<file path="config.mk">
export PLATFORM = ihp-sg13g2
export DESIGN_NAME = demux1_4_route
export DESIGN_NICKNAME = d
export VERILOG_FILES = /design/src/rtl/demux1_4_route.sv
export SDC_FILE = /design/constraint.sdc
export NUM_CORES = 1
export LEC_CHECK = 0
export ABC_AREA = 1
export BUFFER_PORTS_ARGS = -buffer_cell sg13g2_buf_2
export CORE_AREA = 20 20 225 228
export DETAILED_ROUTE_END_ITERATION = 7
export DIE_AREA = 0 0 245 248
export SKIP_CTS_REPAIR_TIMING = 1
export SLEW_MARGIN = 10
export SYNTH_ARGS = -nofsm -noshare
export SYNTH_HDL_FRONTEND = slang
export SYNTH_SLANG_ARGS = --single-unit
</file>
<file path="constraint.sdc">
create_clock -name clk -period 1.35 [get_ports clk]
set_clock_uncertainty 0.05 [all_clocks]
set_input_delay 0.135 -clock clk [delete_from_list [all_inputs] [get_ports clk]]
set_output_delay 0.135 -clock clk [all_outputs]
set_load 0.02 [all_outputs]
</file>
<file path="src/rtl/demux1_4_route.sv">
// 1-to-4 valid/ready demultiplexer.
// Each channel has a one-word holding register and a delivery counter.
module demux1_4_route #(
  parameter int CNT_W = 8
) (
  input  logic             clk,
  input  logic             rst_n,
  input  logic [31:0]      in_data,
  input  logic [1:0]       in_sel,
  input  logic             in_valid,
  output logic             in_ready,
  output logic [31:0]      out_data0,
  output logic [31:0]      out_data1,
  output logic [31:0]      out_data2,
  output logic [31:0]      out_data3,
  output logic [3:0]       out_valid,
  input  logic [3:0]       out_ready,
  output logic [CNT_W-1:0] cnt0,
  output logic [CNT_W-1:0] cnt1,
  output logic [CNT_W-1:0] cnt2,
  output logic [CNT_W-1:0] cnt3
);

  typedef enum logic {
    EMPTY = 1'b0,
    FULL  = 1'b1
  } ch_state_e;

  ch_state_e        r_state [4];
  logic [31:0]      r_data  [4];
  logic [CNT_W-1:0] r_cnt   [4];

  logic       w_accept;
  logic [3:0] w_load;
  logic [3:0] w_deliv;

  assign in_ready = ~out_valid[in_sel] | out_ready[in_sel];
  assign w_accept = in_valid & in_ready;

  always_comb begin
    w_load = 4'b0000;
    unique case (1'b1)
      (in_sel == 2'd0): w_load[0] = w_accept;
      (in_sel == 2'd1): w_load[1] = w_accept;
      (in_sel == 2'd2): w_load[2] = w_accept;
      (in_sel == 2'd3): w_load[3] = w_accept;
    endcase
  end

  for (genvar k = 0; k < 4; k++) begin : g_ch
    assign out_valid[k] = (r_state[k] == FULL);
    assign w_deliv[k]   = out_valid[k] & out_ready[k];

    // A same-edge load wins over delivery so the channel stays FULL.
    always_ff @(posedge clk or negedge rst_n) begin
      if (!rst_n) begin
        r_state[k] <= EMPTY;
        r_data[k]  <= '0;
        r_cnt[k]   <= '0;
      end else begin
        case (r_state[k])
          EMPTY: begin
            if (w_load[k]) begin
              r_data[k]  <= in_data;
              r_state[k] <= FULL;
            end
          end
          FULL: begin
            if (w_load[k]) begin
              r_data[k]  <= in_data;
              r_state[k] <= FULL;
            end else if (out_ready[k]) begin
              r_state[k] <= EMPTY;
            end
          end
          default: r_state[k] <= EMPTY;
        endcase
        if (w_deliv[k]) begin
          r_cnt[k] <= r_cnt[k] + 1'b1;
        end
      end
    end
  end

  assign out_data0 = r_data[0];
  assign out_data1 = r_data[1];
  assign out_data2 = r_data[2];
  assign out_data3 = r_data[3];

  assign cnt0 = r_cnt[0];
  assign cnt1 = r_cnt[1];
  assign cnt2 = r_cnt[2];
  assign cnt3 = r_cnt[3];

endmodule

</file>
==> metrics.md, run 1 <==
| Metric | Value |
|---|---|
| Crit-path max FO | `8` |
| Synth warnings | `1` |
| CTS sink cnt | `164` |
| WP data required | `approximately 1200 ps` |
| Period utilization | `1.06` |
| Internal cell power | `12.8 mW` |
| Sw frac | `0.232` |
| Hold Fails Final Rpt | `0` |
| ANT cells | `0` |
| Total track usage | `0.0740` |
| Final ANT Viol Nets | `0` |
| Site Rows | `between 50 and 60` |
| TAP cells | `0` |
| Total power | `about 17 mW` |
| Post-Place Setup Slack | `-156 ps` |
| Die height | `between 200 and 250 um` |
| Grt total ovfl | `0` |
| Area of the core | `approximately 42000 um2` |
| Inserted Clock Buffers | `between 40 and 50` |
| Switch Pwr | `between 3 and 4 mW` |
| Final RePlAce weighted congestion | `0.567` |
| Worst-skew pair later-pin latency | `about 370 ps` |
| Seq cells post-synth | `between 150 and 200` |
| Max Cap Viol | `0` |
| Syn Area/Cell | `20.1 um2` |
| Fmax achieved | `702 MHz` |
| Metal4 wire len | `about 260 um` |
| Post-synthesis sequential area ratio | `0.556` |
| First drt pass iteration count | `4` |
| Worst-Margin Slew | `244 ps` |
| Die outline width | `245 um` |
| Syn-to-layout area delta | `30.4%` |
| Metal2 WL | `~18000 um` |
| Overall routed net length | `~35000 um` |
| Post-route DRC | `0` |
| H-tree levels | `5` |
| Type of destination of the critical path | `primary output` |
| Sequential Power Share | `0.511` |
| Vias | `around 6400` |
| Largest net degree at the start of global routing | `17` |
| Run status | `finished, violations left` |
| Comb pwr share | `0.179` |
| Top_reg_cell synth | `dfrbpq_1` |
| WP data arrival | `1240 ps` |
| Failing checks | `max-fanout violations, negative setup slack` |
| Largest vdd supply drop | `16.2 mV` |
| Cells after Synth | `719` |
| Detailed placement HPWL | `approximately 27000 um` |
| Setup CP Type | `reg2out` |
| Initial antenna violation count | `0` |
| Leakage power | `1590 nW` |
| Post-layout min period | `1420 ps` |
| Post-route setup TNS | `-74.9 ps` |
| Nets | `about 1100` |
| Root buffer cell | `buf_8` |
| RSZ-0062 raised after global routing | `yes` |
| Initial Util | `0.346` |
| Worst-path clk slew | `30 ps` |
| Clock share of power | `0.310` |
| Max-fanout violation count | `1` |
| CTS tree | `done` |
| Synth unique cells | `20` |
| Initial DRC count | `roughly 340` |
| DR WL/cell | `~32 um` |
| Rel. slew slack | `0.903` |
| IO buf count | `approximately 200` |
| Hold Path Class | `in2reg` |
| Final slew viol count | `0` |
| Vias in the first global route | `6748` |
| Final WS setup | `-74.9 ps` |
| Worst-case clock buffer depth | `3` |
| Filler cells | `between 2000 and 2500` |
| Die area | `60800 um2` |
| Metal3 routed WL | `about 17000 um` |
| Mapped cell area | `around 14000 um2` |
| First-pass GRT wire length | `roughly 51000 um` |
| Top Ports | `206` |
| Via/cell ratio | `a little under 6` |
| Startpoint Class | `flop` |
| Final setup viols | `1` |
| Pwr dens | `between 800 and 900 nW/um2` |
| Share of cells above drive strength 1 | `0.518` |
| Area after DPL | `~17000 um2` |
| Mapped Nets | `760` |
| Cell area after layout | `between 15000 and 20000 um2` |
power groups by stage:
stage / logic (mW) / registers, mW / clock network, mW
after floorplan: 1.08 / 9.04 / 0
after global placement: 2.88 / 8.54 / 0
after detailed placement: 2.92 / 8.55 / 0
after CTS: 2.93 / 8.51 / 5.22
after global routing: 3.23 / 8.60 / 5.45
final: 2.98 / 8.51 / 5.17
stage by stage:
stage / hold WS [ps] / util / cells
finish: 27.7 / 0.451 / 1099
global route: 16.0 / 0.451 / 1099
CTS: -150 / 0.433 / 1054
detailed placement: 227 / 0.396 / 1001
global placement: 218 / 0.396 / 1000
floorplan: 159 / - / 719
Yosys cell counts (2+ instances only):
library cell  number  share of area
nand2_2          234           0.18
a21oi_1            2         0.0013
inv_2              2         0.0010
buf_2              2         0.0013
xor2_1            11          0.011
nand2_1           44          0.022
buf_1             26          0.013
nor2b_1           13         0.0082
nor3_2             3         0.0034
xnor2_1           16          0.016
nand4_1          128          0.096
buf_16            12          0.038
inv_1             12         0.0045
dfrbpq_1         164           0.56
o21ai_1            7         0.0044
buf_8             21          0.034
nor2_1             8         0.0040
nand3_1           12         0.0075
worst paths after layout:
kind	cells past startpoint	startpoint	to	slack (ps)
setup / recovery	9	out_valid[2]$_DFF_PN0_	in_ready	-70
hold / removal	3	out_ready[0]	cnt0[0]$_DFFE_PN0P_	30
setup reg to reg	10	out_valid[2]$_DFF_PN0_	out_data1[8]$_DFFE_PN0P_	10
hold reg to reg	1	cnt1[7]$_DFFE_PN0P_	cnt1[7]$_DFFE_PN0P_	230
max in group asynchronous	4	rst_n	out_data0[27]$_DFFE_PN0P_	350
min in group asynchronous	2	rst_n	out_data1[0]$_DFFE_PN0P_	380
final cells by class:
cell class / instances / area (um2) / share of cell area
Multi-Input combinational cell: 480 / 5100 / 0.271
Timing Repair Buffer: 388 / 4090 / 0.217
Clock inverter: 4 / 21.8 / 0.00116
Sequential cell: 164 / 8040 / 0.427
Clock buffer: 49 / 1500 / 0.0798
Inverter: 14 / 85.3 / 0.00453
logic make-up (layout without fill, tap and decap cells):
group           Yosys count  count (layout)  synth area share
buf+inv                  75             455            0.0918
compound gates            9               9           0.00565
xor+xnor                 27              27            0.0271
flops                   164             164             0.556
simple gates            444             444             0.319
registers in the layout, summed over array words and instances (netlist names):
name	count
cnt1	8
out_data2	32
out_data3	32
cnt2	8
out_data1	32
cnt3	8
out_valid	4
cnt0	8
out_data0	32
per-layer routing:
layer,track usage,share of wire,up-vias
Metal5,0,0,-
Metal4,0,0.0074,0
Metal3,0.131,0.48,58
Metal2,0.168,0.52,3044
Metal1,-,-,3312
cells in the final DEF, fill, tap and decap left out:
cell	synthesis	routed
dlygate4sd3_1	0	38
inv_2	2	5
nor2_2	1	2
xor2_1	11	11
nor2b_2	0	1
buf_8	21	56
nor2_1	8	7
nor3_2	3	4
nand3_1	12	12
nor2b_1	13	12
nand4_1	128	128
buf_2	2	234
xnor2_1	16	16
nand2_1	44	44
buf_1	26	80
nand2_2	234	234
buf_16	12	17
inv_1	12	13
o21ai_1	7	7
buf_4	0	12
a21oi_1	2	2
dfrbpq_2	0	4
dfrbpq_1	164	160
critical path, cell delays in order, from the launching register on:
cell and delay [ps]:
dfrbpq_2 190, nor2b_2 100, nor2_1 40, nand2_1 50, nand2_2 100, buf_8 110
buf_8 70, buf_16 70, buf_8 70, buf_8 70
(Power assumes the default switching activity.)
==> run 2, diff against run 1 <==
Settings changed: CTS_BUF_LIST set to sg13g2_buf_8.
==> run 2 against run 1 <==
Largest power group unchanged; worst setup slack improved by 60 ps; hold slack got worse by 11 ps; cell count decreased by 0.27%; the run still ends with max-fanout violations, negative setup slack unresolved; utilization decreased by 0.94 points.
==> metrics.md, run 2 (synthesized netlist as in run 1, its figures left out) <==
| Metric | Value |
|---|---|
| Initial DRC count | `288 (was 342)` |
| Die area | `60800 um2 (unchanged)` |
| Hold Fails Final Rpt | `0 (unchanged)` |
| Worst-Margin Slew | `246 ps (was 244 ps)` |
| Hold path startpoint | `in_data[30] (was out_ready[0])` |
| Die outline width | `245 um (unchanged)` |
| Worst Hold Endpoint | `out_data0[30]$_DFFE_PN0P_ (was cnt0[0]$_DFFE_PN0P_)` |
| ANT cells | `0 (unchanged)` |
| Grt total ovfl | `0 (unchanged)` |
| Final ANT Viol Nets | `0 (unchanged)` |
| FF-to-FF Start | `out_valid[2]$_DFF_PN0_ (unchanged)` |
| Worst-case clock buffer depth | `3 (unchanged)` |
| Post-layout min period | `1360 ps (was 1420 ps)` |
| Hold Path Class | `in2reg (unchanged)` |
| RSZ-0062 raised after global routing | `yes (unchanged)` |
| Final setup viols | `1 (unchanged)` |
| Initial Util | `0.346 (unchanged)` |
| First-pass GRT wire length | `50800 um (was 51000 um)` |
| Post-Place Setup Slack | `-156 ps (unchanged)` |
| Hold Crit Depth | `3 (unchanged)` |
| Top Ports | `206 (unchanged)` |
| Period utilization | `1.01 (was 1.06)` |
| CTS sink cnt | `164 (unchanged)` |
| Syn-to-layout area delta | `27.7% (was 30.4%)` |
| Rel. slew slack | `0.902 (was 0.903)` |
| Crit-path max FO | `8 (unchanged)` |
| CTS tree | `done (unchanged)` |
| Worst-skew pair later-pin latency | `300 ps (was 370 ps)` |
| Placed Instances | `1001 (unchanged)` |
| Site Rows | `54 (unchanged)` |
| Pwr dens | `848 nW/um2 (was 884 nW/um2)` |
| Overall routed net length | `34800 um (was 35000 um)` |
| Root buffer cell | `buf_8 (unchanged)` |
| Startpoint Class | `flop (unchanged)` |
| Run status | `finished, violations left (unchanged)` |
| Post-route setup TNS | `-14.6 ps (was -74.9 ps)` |
| Detailed placement HPWL | `27000 um (unchanged)` |
| Finished Layout Cells | `1096 (was 1099)` |
| RR Endpoint | `out_data0[18]$_DFFE_PN0P_ (was out_data1[8]$_DFFE_PN0P_)` |
| Final RePlAce weighted congestion | `0.567 (unchanged)` |
| WP data arrival | `1180 ps (was 1240 ps)` |
| Largest vdd supply drop | `16.3 mV (was 16.2 mV)` |
| Largest net degree at the start of global routing | `17 (unchanged)` |
| Fmax achieved | `733 MHz (was 702 MHz)` |
| H-tree levels | `5 (unchanged)` |
| Leakage power | `1600 nW (was 1590 nW)` |
| Final slew viol count | `0 (unchanged)` |
| Final WS setup | `-14.6 ps (was -74.9 ps)` |
| Worst-path clk slew | `30 ps (about the same)` |
| First drt pass iteration count | `5 (was 4)` |
| Die height | `248 um (unchanged)` |
| Worst hold slack | `16.4 ps (was 27.7 ps)` |
| Cell area after layout | `18400 um2 (was 18800 um2)` |
| Post-route DRC | `0 (unchanged)` |
| Max Cap Viol | `0 (unchanged)` |
| WP data required | `1160 ps (about the same)` |
| Area after DPL | `16500 um2 (unchanged)` |
| Initial antenna violation count | `0 (unchanged)` |
| Most frequent cells in the layout | `234 x nand2_2, 234 x buf_2, 160 x dfrbpq_1 (unchanged)` |
| Area of the core | `41700 um2 (unchanged)` |
| Reg2Reg Depth | `9 (was 10)` |
| R2r setup slk | `0 ps (was 10 ps)` |
| IO buf count | `205 (unchanged)` |
| Failing checks | `max-fanout violations, negative setup slack (unchanged)` |
| TAP cells | `0 (unchanged)` |
| Total track usage | `0.0740 (about the same)` |
| Type of destination of the critical path | `primary output (unchanged)` |
| Filler cells | `2469 (was 2432)` |
| Inserted Clock Buffers | `49 (unchanged)` |
| Setup CP Type | `reg2out (unchanged)` |
| Vias in the first global route | `6727 (was 6748)` |
| DR WL/cell | `31.8 um (was 31.9 um)` |
| Vias | `6390 (was 6414)` |
| Share of cells above drive strength 1 | `0.520 (was 0.518)` |
| Via/cell ratio | `5.83 (was 5.84)` |
| Max-fanout violation count | `1 (unchanged)` |
| Nets | `1135 (was 1138)` |
## run 2: worst max-delay path: stages (launching register included)
cell and delay, ps:
dfrbpq_2 190, nor2b_2 100, nor2_1 40, nand2_1 50, nand2_2 100, buf_8 110, buf_8 70, buf_16 70
buf_8 70, buf_8 70
## run 2: routing by layer
| metal | wire [um] | GRT usage | vias up |
|---|---|---|---|
| Metal1 | - | - | 3308 |
| Metal2 | 18000 | 0.169 | 3021 |
| Metal3 | 16600 | 0.131 | 61 |
| Metal4 | 201 | 0 | 0 |
| Metal5 | 0 | 0 | - |
## run 2: worst max-delay path by stage
| stage | startpoint | endpoint | slack, ps | cells after the start |
|---|---|---|---|---|
| after floorplan | in_sel[1] | out_data3[10]$_DFFE_PN0P_ | 260 | 13 |
| after CTS | out_valid[0]$_DFF_PN0_ | in_ready | -330 | 10 |
| after detailed placement | in_sel[0] | out_data1[6]$_DFFE_PN0P_ | -160 | 13 |
| after global routing | out_valid[0]$_DFF_PN0_ | in_ready | -110 | 10 |
| final | out_valid[2]$_DFF_PN0_ | in_ready | -10 | 9 |
| after global placement | in_sel[0] | out_data3[6]$_DFFE_PN0P_ | 40 | 12 |
## run 2: power by group
| part | total [mW] | internal, mW | switching, mW |
|---|---|---|---|
| clock | 4.17 | 2.66 | 1.50 |
| combinational | 2.97 | 1.29 | 1.68 |
| sequential | 8.51 | 7.97 | 0.538 |
## run 2: cell type report
class,count,area (um2),area share
inverters,14,85.3,0.00462
clock inverters,4,21.8,0.00118
clock buffers,49,1160,0.0627
flip-flops and latches,164,8040,0.436
multi-input cells,480,5110,0.277
repair buffers,385,4040,0.219
## run 2: through the flow
stage	utilization	power, mW
5_1_grt	0.442	16.3
6_report	0.442	15.6
3_3_place_gp	0.396	11.4
4_1_cts	0.424	15.7
2_1_floorplan	-	10.1
3_5_place_dp	0.396	11.5
